$ cat src/rtl/sdram_pkg.sv
// Shared types and constants for the SDRAM two-port arbiter.
// Latency: n/a (declarations only).
// Backpressure: n/a (declarations only).
package sdram_pkg;

  localparam int ADDR_W          = 22;
  localparam int DATA_W          = 16;
  localparam int DEF_MAX_STREAK  = 8;
  localparam int DEF_ACK_TIMEOUT = 16;

  typedef enum logic [1:0] {
    ST_IDLE      = 2'd0,
    ST_ISSUE     = 2'd1,
    ST_WAIT_DONE = 2'd2
  } state_t;

  // One SDRAM command as captured from a requester at grant time.
  typedef struct packed {
    logic              wnr;
    logic [ADDR_W-1:0] addr;
    logic [DATA_W-1:0] wdata;
  } mem_cmd_t;

endpackage

$ cat src/rtl/sdram_arb_select.sv
// Winner selection between port 0 and port 1 with a port-0 streak limiter.
// Latency: win1 is combinational from the requests and the streak register.
// Backpressure: none; the streak only advances when grant_en is asserted.
// Ports: Clk/Reset_n clock and async reset; req0/req1 requests; idle = arbiter
//        in IDLE; grant_en = a grant is taken this cycle; win1 = port 1 wins.
module sdram_arb_select #(
  parameter int MAX_STREAK = 8
) (
  input  logic Clk,
  input  logic Reset_n,
  input  logic req0,
  input  logic req1,
  input  logic idle,
  input  logic grant_en,
  output logic win1
);

  localparam int SW = $clog2(MAX_STREAK + 1);

  logic [SW-1:0] streak;
  logic          streak_full;

  assign streak_full = (streak == SW'(MAX_STREAK));

  // Port 0 has priority unless it has starved a waiting port 1 long enough.
  assign win1 = req1 && (!req0 || streak_full);

  always_ff @(posedge Clk or negedge Reset_n) begin
    if (!Reset_n) begin
      streak <= '0;
    end else if (grant_en && win1) begin
      streak <= '0;
    end else if (grant_en && req1) begin
      // Port-0 grant while port 1 waits: count it, saturating.
      if (!streak_full) streak <= streak + SW'(1);
    end else if (idle && !req1) begin
      streak <= '0;
    end
  end

endmodule

$ cat src/rtl/sdram_arbiter.sv
// Two-port SDRAM arbiter: grants one requester, issues its command, waits for done.
// Latency: Gnt one edge after an eligible request in IDLE; Done one edge after Mem_Busy drops.
// Backpressure: no grant while Mem_Busy is high or a transfer is in flight; ISSUE times out to Err.
// Ports: Req*/WnR*/Addr*/WData* from the two requesters, Gnt*/Done* pulses back;
//        Mem_* to/from the SDRAM interface; Busy = not IDLE; Err = sticky timeout.
module sdram_arbiter
  import sdram_pkg::*;
#(
  parameter int MAX_STREAK  = DEF_MAX_STREAK,
  parameter int ACK_TIMEOUT = DEF_ACK_TIMEOUT
) (
  input  logic              Clk,
  input  logic              Reset_n,
  input  logic              Req0,
  input  logic              Req1,
  input  logic              WnR0,
  input  logic              WnR1,
  input  logic [ADDR_W-1:0] Addr0,
  input  logic [ADDR_W-1:0] Addr1,
  input  logic [DATA_W-1:0] WData0,
  input  logic [DATA_W-1:0] WData1,
  output logic              Gnt0,
  output logic              Gnt1,
  output logic              Done0,
  output logic              Done1,
  output logic              Mem_Req,
  output logic              Mem_WnR,
  output logic [ADDR_W-1:0] Mem_Address,
  output logic [DATA_W-1:0] Mem_WData,
  input  logic              Mem_Busy,
  input  logic              Mem_Ack,
  output logic              Busy,
  output logic              Err
);

  localparam int TW = $clog2(ACK_TIMEOUT + 1);

  state_t        state;
  logic [TW-1:0] tmo_cnt;
  logic          armed;     // low for the first edge after reset release
  logic          win_q;     // recorded winner: 1 = port 1
  logic          win1;
  logic          grant_en;
  mem_cmd_t      cmd0, cmd1, cmd_win, cmd_q;

  assign cmd0    = {WnR0, Addr0, WData0};
  assign cmd1    = {WnR1, Addr1, WData1};
  assign cmd_win = win1 ? cmd1 : cmd0;

  assign grant_en = (state == ST_IDLE) && armed && !Mem_Busy && (Req0 || Req1);

  sdram_arb_select #(
    .MAX_STREAK(MAX_STREAK)
  ) u_select (
    .Clk      (Clk),
    .Reset_n  (Reset_n),
    .req0     (Req0),
    .req1     (Req1),
    .idle     (state == ST_IDLE),
    .grant_en (grant_en),
    .win1     (win1)
  );

  assign Mem_WnR     = cmd_q.wnr;
  assign Mem_Address = cmd_q.addr;
  assign Mem_WData   = cmd_q.wdata;
  assign Busy        = (state != ST_IDLE);

  always_ff @(posedge Clk or negedge Reset_n) begin
    if (!Reset_n) begin
      state   <= ST_IDLE;
      tmo_cnt <= '0;
      armed   <= 1'b0;
      win_q   <= 1'b0;
      cmd_q   <= '0;
      Mem_Req <= 1'b0;
      Gnt0    <= 1'b0;
      Gnt1    <= 1'b0;
      Done0   <= 1'b0;
      Done1   <= 1'b0;
      Err     <= 1'b0;
    end else begin
      armed <= 1'b1;
      Gnt0  <= 1'b0;
      Gnt1  <= 1'b0;
      Done0 <= 1'b0;
      Done1 <= 1'b0;
      case (state)
        ST_IDLE: begin
          if (grant_en) begin
            state   <= ST_ISSUE;
            Mem_Req <= 1'b1;
            cmd_q   <= cmd_win;
            win_q   <= win1;
            Gnt0    <= !win1;
            Gnt1    <= win1;
            tmo_cnt <= '0;
          end
        end
        ST_ISSUE: begin
          if (Mem_Ack) begin
            state   <= ST_WAIT_DONE;
            Mem_Req <= 1'b0;
          end else if (tmo_cnt == TW'(ACK_TIMEOUT - 1)) begin
            // Counter would reach ACK_TIMEOUT on this edge: abandon, no Done.
            state   <= ST_IDLE;
            Mem_Req <= 1'b0;
            Err     <= 1'b1;
            tmo_cnt <= '0;
          end else begin
            tmo_cnt <= tmo_cnt + TW'(1);
          end
        end
        ST_WAIT_DONE: begin
          if (!Mem_Busy) begin
            state <= ST_IDLE;
            Done0 <= !win_q;
            Done1 <= win_q;
          end
        end
        default: begin
          state   <= ST_IDLE;
          Mem_Req <= 1'b0;
        end
      endcase
    end
  end

endmodule

$ cat config.mk
export PLATFORM = asap7
export DESIGN_NAME = sdram_arbiter
export DESIGN_NICKNAME = d
export VERILOG_FILES = /design/src/rtl/sdram_pkg.sv /design/src/rtl/sdram_arb_select.sv /design/src/rtl/sdram_arbiter.sv
export SDC_FILE = /design/constraint.sdc
export NUM_CORES = 1
export LEC_CHECK = 0
export ABC_AREA = 1
export BUFFER_PORTS_ARGS = -buffer_cell BUFx2_ASAP7_75t_R
export CAP_MARGIN = 30
export CORE_ASPECT_RATIO = 0.9
export CORE_MARGIN = 2
export CORE_UTILIZATION = 53
export CORNER = TC
export DETAILED_ROUTE_END_ITERATION = 8
export PLACE_DENSITY = 0.83
export SLEW_MARGIN = 20
export SYNTH_ARGS = -nofsm -noshare
export SYNTH_HDL_FRONTEND = slang
export SYNTH_SLANG_ARGS = --single-unit
export TNS_END_PERCENT = 20
$ cat constraint.sdc
# times in ps, capacitances in fF
create_clock -name Clk -period 306 [get_ports Clk]
set_clock_uncertainty 5 [all_clocks]
set_input_delay 45.9 -clock Clk [delete_from_list [all_inputs] [get_ports Clk]]
set_output_delay 45.9 -clock Clk [all_outputs]
set_load 5 [all_outputs]
* After elaboration in Yosys (flattened, before gate mapping)
Index checks and enable logic that the tools add are counted.
** Storage, ports and cells
- Register bits :: 58
- Bits of input ports :: 84
- Output and inout port bits :: 46
- Word-level logic and storage cells :: 77
** Operators by class
- $add $sub $neg :: 2
- Equal/unequal tests :: 9
- Multiplexer cells :: 26
- Bitwise operators :: 2
- Reductions and logical operators :: 24
** Operators with widths (number)
- 39-bit two-way mux :: 1
- 4-bit two-way mux :: 4
- 5-bit two-way mux :: 3
- 3-bit AND reduction :: 4
- 1-bit two-way mux :: 11
- 5-bit one-hot mux with 2 select lines :: 1
- 2-bit two-way mux :: 4
- 1-bit logical AND :: 7
- 2-bit != test, second input constant :: 3
- 3-bit != test, second input constant :: 2
- 2-bit one-hot mux with 3 select lines :: 1
- 5-bit by 1-bit adder with 5-bit output, second input constant :: 1
- 5-bit by 4-bit equality test with 1-bit output, second input constant :: 1
- 1-bit logical NOT :: 5
- 4-bit by 1-bit adder with 4-bit output, second input constant :: 1
- 4-bit equality test, second input constant :: 1
- 2-bit AND reduction :: 2
- 2-bit nonzero test :: 2
- 1-bit one-hot mux with 3 select lines :: 1
- 3-bit nonzero test :: 1
- 2-bit by 1-bit equality test with 1-bit output, second input constant :: 1
- 2-bit equality test, second input constant :: 1
- 2-bit logical NOT :: 1
- 1-bit logical OR :: 2
- 1-bit NOT :: 2

* Logic depth before layout (Yosys ltp)
Gate-level depths: netlist of run 1.
- Word-level depth :: 7
- Mapped depth :: 8
- Gate-level depth less buffers :: 7

* By module
A second synthesis of run 1 with hierarchy kept.
** Unflattened totals
- Cell total of the unflattened synthesis :: 361
- Area total of the unflattened synthesis :: 47.312 um^2
** By module, submodules not included
- sdram_arbiter :: instances 1, cells each 329, area an instance 43.142 um^2, sequential area each 20.470 um^2
- sdram_arb_select :: instances 1, cells each 32, area an instance 4.170 um^2, sequential area each 1.516 um^2

* Worst setup path after synthesis of run 1
OpenSTA, ideal clock, no wires.
- Path type :: register to register
- Start :: register state[0]
- End :: register cmd_q, in the netlist Mem_Address[15]
- Setup time :: 20.4 ps
- Arrival :: 254.3 ps
- Required time :: 280.6 ps
- Slack :: 26.3 ps
- Stages on the path, launching flop included :: 8
- Path buffers :: 1
- Period minus slack after synthesis :: 279.7 ps
- Path through :: DFFASRHQNx1 -> NAND2x2 -> NOR2x1 -> NAND2x2 -> BUFx2 -> AND2x2 -> AOI21x1 -> NAND2x2
** Between the ends
- Word-level cells in the longest chain between the ends :: 5
** Ends and longest elaborated chain
- start: declaration :: RTL line sdram_arbiter.sv:38 : state_t state;
- start signal: assignment :: RTL line sdram_arbiter.sv:71 : state <= ST_IDLE;
- start signal: assignment :: RTL line sdram_arbiter.sv:91 : state <= ST_ISSUE;
- start signal: assignment :: RTL line sdram_arbiter.sv:102 : state <= ST_WAIT_DONE;
- 2-bit logical NOT (*) :: RTL line sdram_arbiter.sv:50, sdram_arbiter.sv:88
- 1-bit logical AND (3 in series) :: RTL line sdram_arbiter.sv:50 : assign grant_en = (state == ST_IDLE) && armed && !Mem_Busy && (Req0 || Req1);
- 2-bit AND reduction (no source line) (*)
- end signal: assignment :: RTL line sdram_arbiter.sv:93 : cmd_q <= cmd_win;
- end: declaration :: RTL line sdram_arbiter.sv:44 : mem_cmd_t cmd0, cmd1, cmd_win, cmd_q;
Every way passes the cells marked *; elsewhere a longest branch is shown, timed or not.
A chain may end at the register's enable or synchronous reset.

* Worst setup path after layout of run 1
- Start :: register state[1]
- End :: register cmd_q, in the netlist Mem_WData[0]
The elaborated chain is that of the path after synthesis.

==> results.yml, run 1 <==
run_status:
  status: "completed"
drt:
  vias_per_cell: 5.73
  drt_first_pass_iters: 4
  wire_per_inst_um: 1.75
  drc: 0
  antenna_left: 0
  via_count: 4103
  routed_wl_um: 1250
  drtIter0Drc: 87
grt:
  grt_use_total: 0.0806
  grt_pass1_wl_um: 2010
  first_global_vias: 4092
  grt_start_max_net_pins: 36
  grt-ovfl-total: 0
yosys:
  synth_common_cells: "INVx1 (86), NAND2x1 (81), DFFASRHQNx1 (58), AOI21x1 (45), AND2x2 (29)"
  synth_top_area_frac: 0.428
  synth_warnings: 1
  synth_area_leaders: "DFFASRHQNx1 (43%), NAND2x1 (14%), AOI21x1 (10%)"
  yosysSeqAreaShare: 0.428
  avgSynthCellArea_um2: 0.132
  synth_seq_cells: 58
  async_flop_share: 1.00
  yosysMostFrequentCell: "INVx1"
  synth.distinct_cells: 24
  yosys.area.top_type: "DFFASRHQNx1"
  synth-main-ff-cell: "DFFASRHQNx1"
  synth_area_um2: 51.4
  syn_inst: 390
pwr:
  ir_drop_uv: 5950
  leakage_uw: 0.0485
  power_density_nw_per_um2: 13100
clock_tree:
  cts-root-buf: "BUFx2"
  clk_pin_slew_ps: 30
  htree_levels: 3
  ctsLongestPathBuffers: 2
  numClockSinks: 58
  clkLatencyLatePin_ps: 60
  cts-buffers-inserted: 9
  cts_tree: "done"
cells_and_area:
  drive_gt1_frac: 0.407
  utilization: 0.751
  multi_input_area_um2: 24.2
  regArea_um2: 22.0
  fillers: 493
  antennaDiodeCount: 0
  fin_nets: 727
  syn2layout_area_growth_pct: 38.3
floorplan:
  io_pins: 130
  core.rowCount: 34
  dieHeight_um: 13.3
  core_um2: 94.7
  die_x_um: 14.4
  dieArea_um2: 192
  initial_core_util: 0.543
sta:
  tightest_slew_ps: 121
  tns_ps: 0
  finalSetupViolCount: 0
  report.final.hold_viol_count: 0
  rsz0062_at_grt: "false"
  min_period_over_period: 0.958
  whs_ps: 5.04
  finalCriticalPeriod_ps: 293
  final_max_slew_viol_count: 0
  slew_headroom: 0.623
  max_freq_mhz: 3410
place:
  port_buffers: 129
  hpwl_um: 970
  place.gp.congestion: 0.585
worst_setup_path:
  crit_top_cell: "NAND2x2"
  worstPathArrival_ps: 330
  worstPathRequired_ps: 343
  r2r-start: "state[1]"
  cp-startpoint: "state[1]"
  end_kind: "register"
  crit_type: "reg2reg"
  cpPeakStageDelay_ps: 75
  slowest_stage: "DFFASRHQNx1"
  cp_cell_sequence: "NAND2x2, NOR2x1, NAND2x2, BUFx3, AND2x2, AOI21x1, NAND2x1, BUFx2"
  start_kind: "register"
  cp_max_fo: 12
hold_path:
  hp-start: "Mem_Busy"
  hold_class: "in2reg"
flow_run:
  max_cap_violations: 0
## where the power goes
group          leakage (uW)  total, uW  internal (uW)  switching (uW)
combinational        0.0372        471            190             281
clock               0.00178        160           80.3            79.8
sequential          0.00946        297            271            26.0
## flip-flops by register name, summed over array words and instances (netlist names)
name / cells
Gnt0: 1
Mem_Req: 1
win_q: 1
Mem_WData: 16
Err: 1
Mem_Address: 22
tmo_cnt: 5
Gnt1: 1
Done1: 1
Done0: 1
state: 2
armed: 1
Mem_WnR: 1
u_select.streak: 4
## logic make-up (layout without fill, tap and decap cells)
kind of cell | count (synthesis) | count (layout) | share of synthesized area
DFF | 58 | 58 | 0.428
xor gates and xnor gates | 2 | 2 | 0.00624
AOI/OAI and AO/OA | 74 | 74 | 0.166
other | 1 | 59 | 0.000851
and+or+nand+nor | 154 | 154 | 0.298
buffers and inverters | 101 | 301 | 0.101
## what timing repair did
action	in CTS	in global routing
endpoints found under the hold margin	49	1
setup endpoints to repair	0	23
setup buffers	0	4
gates resized for setup	0	0
hold buffers	51	1
## worst paths after layout
path	depth (start not counted)	slack, ps	end
max	8	13	Mem_WData[0]
min in group asynchronous	2	7	Mem_Address[5]
min	2	5	state[1]
min reg2reg	1	53	tmo_cnt[4]
max reg2reg	8	13	Mem_WData[0]
max in group asynchronous	3	193	Mem_Address[13]
## layout by cell type, fill, tap and decap left out
master | Yosys | routed
INVx1 | 86 | 86
INVx2 | 1 | 1
AND3x1 | 3 | 3
TIEHIx1 | 1 | 59
INVx3 | 0 | 1
DFFASRHQNx1 | 58 | 58
OA31x2 | 1 | 1
XOR2x2 | 2 | 2
OA21x2 | 1 | 1
NOR3x1 | 14 | 14
OR3x1 | 1 | 1
OAI21x1 | 19 | 19
BUFx6f | 4 | 5
AND2x2 | 29 | 29
BUFx2 | 8 | 192
AO22x1 | 1 | 1
NOR2x1 | 10 | 10
OR2x2 | 2 | 2
AO21x1 | 7 | 7
AOI21x1 | 45 | 45
NAND2x2 | 11 | 11
BUFx3 | 1 | 12
NOR2x2 | 3 | 3
BUFx8 | 0 | 4
NAND2x1 | 81 | 81
## per-stage QoR
step,area (um^2),total power (uW),worst slack (ps),instances
floorplan,53.9,621,26.3,448
global placement,65.4,729,31.5,644
detailed placement,65.4,735,25.3,644
CTS,70.7,929,6.44,711
global route,71.1,966,2.10,716
finish,71.1,928,12.7,716
## cell type report
cell class / count / area share
Inverter: 87 / 0.0537
Multi-Input combinational cell: 230 / 0.340
Clock inverter: 1 / 0.00103
Timing Repair Buffer: 198 / 0.211
Tap cell: 68 / 0.0279
Sequential cell: 58 / 0.309
Clock buffer: 15 / 0.0211
Tie cell: 59 / 0.0363
## worst max-delay path: cells and delay by family (launching register included)
family / cells / cell delay [ps]
AND/OR/NAND/NOR: 5 / 122
buffers and inverters: 2 / 60
AO/OA/AOI/OAI: 1 / 10
flip-flops: 1 / 75
## metal layers
layer  part of all wire  up-vias  track usage  routed length [um]
M5                0.093        0       0.0462                 116
M4                 0.12      100       0.0430                 153
M3                 0.48      278        0.158                 598
M6                    0        0            0                   0
M1                    -     1612            -                   -
M2                 0.31     2113        0.150                 386
M7                    0        -            0                   0
No activity file was read; power rests on OpenSTA's default activity.
==> run 2: changes to the inputs <==
--- a/config.mk
+++ b/config.mk
@@ -10,10 +10,10 @@
 export CAP_MARGIN = 30
 export CORE_ASPECT_RATIO = 0.9
 export CORE_MARGIN = 2
-export CORE_UTILIZATION = 53
+export CORE_UTILIZATION = 57
 export CORNER = TC
 export DETAILED_ROUTE_END_ITERATION = 8
-export PLACE_DENSITY = 0.83
+export PLACE_DENSITY = 0.88
 export SLEW_MARGIN = 20
 export SYNTH_ARGS = -nofsm -noshare
 export SYNTH_HDL_FRONTEND = slang
==> constraint.sdc (replaced) <==
# times in ps, capacitances in fF
create_clock -name Clk -period 360 [get_ports Clk]
set_clock_uncertainty 5 [all_clocks]
set_input_delay 54 -clock Clk [delete_from_list [all_inputs] [get_ports Clk]]
set_output_delay 54 -clock Clk [all_outputs]
set_load 5 [all_outputs]
==> run 2 against run 1 <==
Final cell count decreased by 1.1%. Global-route usage rose by 0.54 points. Sequential share of layout area increased by 0.25 points. Setup slack better by 15 ps. Die area fell by 5.0%. Via count is 0.39% higher. First-iteration DRC count is 31% higher. Sequential power fell by 15%. Non-clock buffer count decreased by 4. Highest routed layer unchanged.
==> results.yml, run 2 (synthesis gave the netlist of run 1 again) <==
place:
  place.gp.congestion: 0.564
  hpwl_um: 969
  port_buffers: 129
  place_area_um2: 64.7
worst_setup_path:
  worstPathRequired_ps: 402
  cpPeakStageDelay_ps: 87
  crit_family: "buffers and inverters"
  start_kind: "register"
  cp_cell_sequence: "NAND2x1, OAI21x1, BUFx3, AOI21x1, BUFx3, AOI21x1, NAND2x1, BUFx2"
  cp_max_fo: 26
  slowest_stage: "DFFASRHQNx1"
  cp.buffers_inverters: 3
  end_kind: "register"
  crit_type: "reg2reg"
  worstPathArrival_ps: 374
sta:
  slew_headroom: 0.668
  report.final.hold_viol_count: 0
  finalCriticalPeriod_ps: 332
  tns_ps: 0
  finalSetupViolCount: 0
  tightest_slew_ps: 106
  max_freq_mhz: 3010
  rsz0062_at_grt: "false"
  final_max_slew_viol_count: 0
  min_period_over_period: 0.922
drt:
  vias_per_cell: 5.82
  antenna_left: 0
  wl_m4_um: 167
  drc: 0
  routed_wl_um: 1330
  m2Wirelength_um: 376
  drt_first_pass_iters: 4
  highest_layer: "M5"
  wire_per_inst_um: 1.88
  drtIter0Drc: 114
  via_count: 4119
  route.m3.wl_um: 657
cells_and_area:
  drive_gt1_frac: 0.404
  design_area_um2: 70.5
  fin_nets: 723
  most-common-layout-cells: "BUFx2 (191), INVx1 (86), NAND2x1 (81)"
  multi_input_area_um2: 24.2
  regArea_um2: 22.0
  fillers: 411
  layout_commonest_cell: "BUFx2"
  largest_register_ffs: 22
  syn2layout_area_growth_pct: 37.2
  antennaDiodeCount: 0
clock_tree:
  cts-resized-gates: 0
  htree_levels: 3
  cts-buffers-inserted: 9
  cts_setup_buffers: 0
  clkLatencyLatePin_ps: 65
  ctsHoldBuffers: 43
  cts-root-buf: "BUFx2"
  cts_tree: "done"
  ctsLongestPathBuffers: 2
  clk_pin_slew_ps: 37
  numClockSinks: 58
grt:
  grt_pass1_wl_um: 1980
  grt-ovfl-total: 0
  first_global_vias: 4085
  grt_use_total: 0.0861
  grt_start_max_net_pins: 59
floorplan:
  initial_core_util: 0.599
  core_um2: 85.8
  die_x_um: 14.0
  dieArea_um2: 182
  io_pins: 130
  core.rowCount: 32
  dieHeight_um: 13.0
hold_path:
  hold_class: "in2async"
pwr:
  ir_drop_uv: 4010
  power_density_nw_per_um2: 10900
  leakage_uw: 0.0473
flow_run:
  max_cap_violations: 0
run_status:
  status: "completed"
## run 2: changes by cell type in the layout (fill, tap and decap cells not counted), sizes merged
cell / delta
BUF: -10
INV: +6
## run 2: layer usage
| layer | global-route usage | vias to the layer above |
|---|---|---|
| M1 | - | 1604 |
| M2 | 0.152 | 2110 |
| M3 | 0.173 | 301 |
| M4 | 0.0439 | 104 |
| M5 | 0.0559 | 0 |
| M6 | 0 | 0 |
| M7 | 0 | - |
## run 2: through the flow
step / total power (uW) / setup slack [ps] / hold slack [ps] / util / instances
global route: 797 / 22.9 / 1.76 / 0.821 / 708
detailed placement: 623 / 52.6 / 54.0 / 0.754 / 637
CTS: 764 / 32.6 / 0.241 / 0.806 / 696
floorplan: 528 / 80.3 / 27.8 / - / 448
global placement: 616 / 59.4 / 53.1 / 0.754 / 637
finish: 770 / 28.1 / 6.66 / 0.821 / 708
## run 2: report_power, final
part / switching (uW) / internal (uW) / total, uW
registers: 22.9 / 230 / 253
clock network: 85.3 / 35.7 / 121
logic: 240 / 155 / 396
total: 348 / 421 / 770
## run 2: final timing paths
check	slack, ps	start	depth (start not counted)	endpoint
hold / removal	7	Reset_n	3	Mem_WData[13]
setup reg to reg	28	u_select.streak[0]	8	Mem_WData[0]
min in group Clk	7	Mem_Busy	2	state[1]
setup / recovery	28	u_select.streak[0]	8	Mem_WData[0]
max in group asynchronous	285	Reset_n	4	Mem_WData[1]
hold reg to reg	51	win_q	1	Done0
## run 2: cell type report
type,instances,share of cell area
Tap cell,64,0.0265
Timing Repair Buffer,194,0.210
Clock buffer,9,0.00931
Clock inverter,7,0.00931
Inverter,87,0.0542
Sequential cell,58,0.312
Multi-Input combinational cell,230,0.343
Tie cell,59,0.0366
## run 2: worst register-to-register path, delay by kind of cell (launching register included)
family | cells | stage delay (ps)
buf+inv | 3 | 111
flops | 1 | 87
compound gates | 3 | 70
simple gates | 2 | 43
==> run 3: changes to the inputs <==
--- a/config.mk
+++ b/config.mk
@@ -10,10 +10,12 @@
 export CAP_MARGIN = 30
 export CORE_ASPECT_RATIO = 0.9
 export CORE_MARGIN = 2
-export CORE_UTILIZATION = 57
+export CORE_UTILIZATION = 58
 export CORNER = TC
+export CTS_BUF_LIST = BUFx8_ASAP7_75t_R
 export DETAILED_ROUTE_END_ITERATION = 8
-export PLACE_DENSITY = 0.88
+export GPL_TIMING_DRIVEN = 0
+export PLACE_DENSITY = 0.89
 export SLEW_MARGIN = 20
 export SYNTH_ARGS = -nofsm -noshare
 export SYNTH_HDL_FRONTEND = slang
==> run 3 against run 2 <==
Sequential power barely moved. Combinational power fell by 8.1%. Flip-flop and latch count did not move. Setup slack improved by 28 ps. Register-to-register slack improved by 28 ps. Critical path depth did not move. Critical endpoint is now Mem_Address[3]. Largest cell class unchanged. Largest power group unchanged.
==> results.yml, run 3 (synthesis gave the netlist of run 1 again) <==
grt:
  grt_start_max_net_pins: 59
  grt_pass1_wl_um: 1840
  first_global_vias: 3765
  grt_use_total: 0.0798
  grt-ovfl-total: 0
cells_and_area:
  layout_commonest_cell: "BUFx2"
  largest_register_ffs: 22
  fillers: 462
  syn2layout_area_growth_pct: 32.0
  antennaDiodeCount: 0
  most-common-layout-cells: "BUFx2 (137), INVx1 (87), NAND2x1 (81)"
  fin_nets: 674
  fin_cells: 659
  drive_gt1_frac: 0.353
floorplan:
  dieHeight_um: 12.9
  dieArea_um2: 180
  die_x_um: 13.9
  core_um2: 84.9
  initial_core_util: 0.605
  core.rowCount: 32
  io_pins: 130
place:
  hpwl_um: 958
  place.gp.congestion: 0.571
  port_buffers: 128
  dp.cells: 640
sta:
  finalSetupViolCount: 0
  tightest_slew_ps: 96.6
  tns_ps: 0
  rsz0062_at_grt: "false"
  report.final.hold_viol_count: 0
  finalCriticalPeriod_ps: 304
  final_max_slew_viol_count: 0
  min_period_over_period: 0.844
  max_freq_mhz: 3290
  slew_headroom: 0.698
  whs_ps: 15.5
clock_tree:
  numClockSinks: 58
  cts_setup_buffers: 0
  cts-buffers-inserted: 9
  htree_levels: 3
  clkLatencyLatePin_ps: 52
  ctsLongestPathBuffers: 2
  clk_pin_slew_ps: 15
  cts_tree: "done"
  cts-root-buf: "BUFx8"
drt:
  drt_first_pass_iters: 4
  wire_per_inst_um: 1.73
  drc: 0
  antenna_left: 0
  drtIter0Drc: 92
  routed_wl_um: 1140
  vias_per_cell: 5.68
  via_count: 3744
worst_setup_path:
  crit_top_cell: "NAND2x1"
  r2r_setup_slack_ps: 56
  worstPathRequired_ps: 388
  worstPathArrival_ps: 332
  cpPeakStageDelay_ps: 65
  slowest_stage: "DFFASRHQNx1"
  crit_type: "reg2reg"
  start_kind: "register"
  end_kind: "register"
  cp_max_fo: 10
  cp_cell_sequence: "INVx1, NAND2x1, OAI21x1, NAND2x1, NOR2x2, BUFx4f, NAND2x1, NAND2x2"
pwr:
  power_density_nw_per_um2: 11600
  ir_drop_uv: 4600
  leakage_uw: 0.0457
flow_run:
  max_cap_violations: 0
hold_path:
  hold_class: "in2async"
run_status:
  status: "completed"
run 3: what timing repair did:
action / 4_1_cts / 5_1_grt
resized for setup: 0 / 0
hold buffers: 0 / 1
hold endpoints to repair: 0 / 7
run 3: final timing paths:
path                             endpoint  cells past startpoint          startpoint
setup / recovery           Mem_Address[3]                      8  u_select.streak[3]
hold / removal             Mem_Address[6]                      2             Reset_n
setup reg to reg           Mem_Address[3]                      8  u_select.streak[3]
hold reg to reg                tmo_cnt[1]                      1          tmo_cnt[1]
max in group asynchronous      tmo_cnt[3]                      3             Reset_n
min in group Clk            Mem_WData[14]                      3          WData0[14]
run 3: critical path: cells and delay by family (launching register included):
family,cells,cell delay [ps]
AOI/OAI and AO/OA,1,41
and+or+nand+nor,5,104
buffers and inverters,2,65
DFF,1,65
run 3: power by group:
part           internal, uW  total, uW  switching [uW]
sequential              233        255            22.0
combinational           137        364             228
clock                  90.1        165            75.0
total                   460        784             325
run 3: layout make-up:
| class | count | area, um^2 | share of cell area |
|---|---|---|---|
| Buffer | 14 | 1.37 | 0.0202 |
| Timing Repair Buffer | 131 | 10.0 | 0.148 |
| Sequential cell | 58 | 22.0 | 0.324 |
| Clock inverter | 7 | 0.437 | 0.00645 |
| Multi-Input combinational cell | 230 | 24.2 | 0.356 |
| Clock buffer | 9 | 1.57 | 0.0232 |
| Inverter | 87 | 3.82 | 0.0563 |
| Tie cell | 59 | 2.58 | 0.0380 |
| Tap cell | 64 | 1.87 | 0.0275 |
run 3: through the flow:
stage	utilization	power, uW	cell area (um^2)	setup slack, ps
2_1_floorplan	-	528	53.9	80.3
3_3_place_gp	0.767	618	65.1	57.9
3_5_place_dp	0.767	624	65.1	57.0
4_1_cts	0.791	788	67.1	56.5
5_1_grt	0.799	815	67.8	41.1
6_report	0.799	784	67.8	56.2
run 3: layer usage:
metal | part of all wire | routed length [um] | GRT usage | vias to the layer above
M7 | 0 | 0 | 0 | -
M6 | 0 | 0 | 0 | 0
M5 | 0.10 | 114 | 0.0464 | 0
M4 | 0.14 | 154 | 0.0495 | 95
M3 | 0.46 | 523 | 0.152 | 246
M2 | 0.30 | 345 | 0.147 | 1897
M1 | - | - | - | 1506
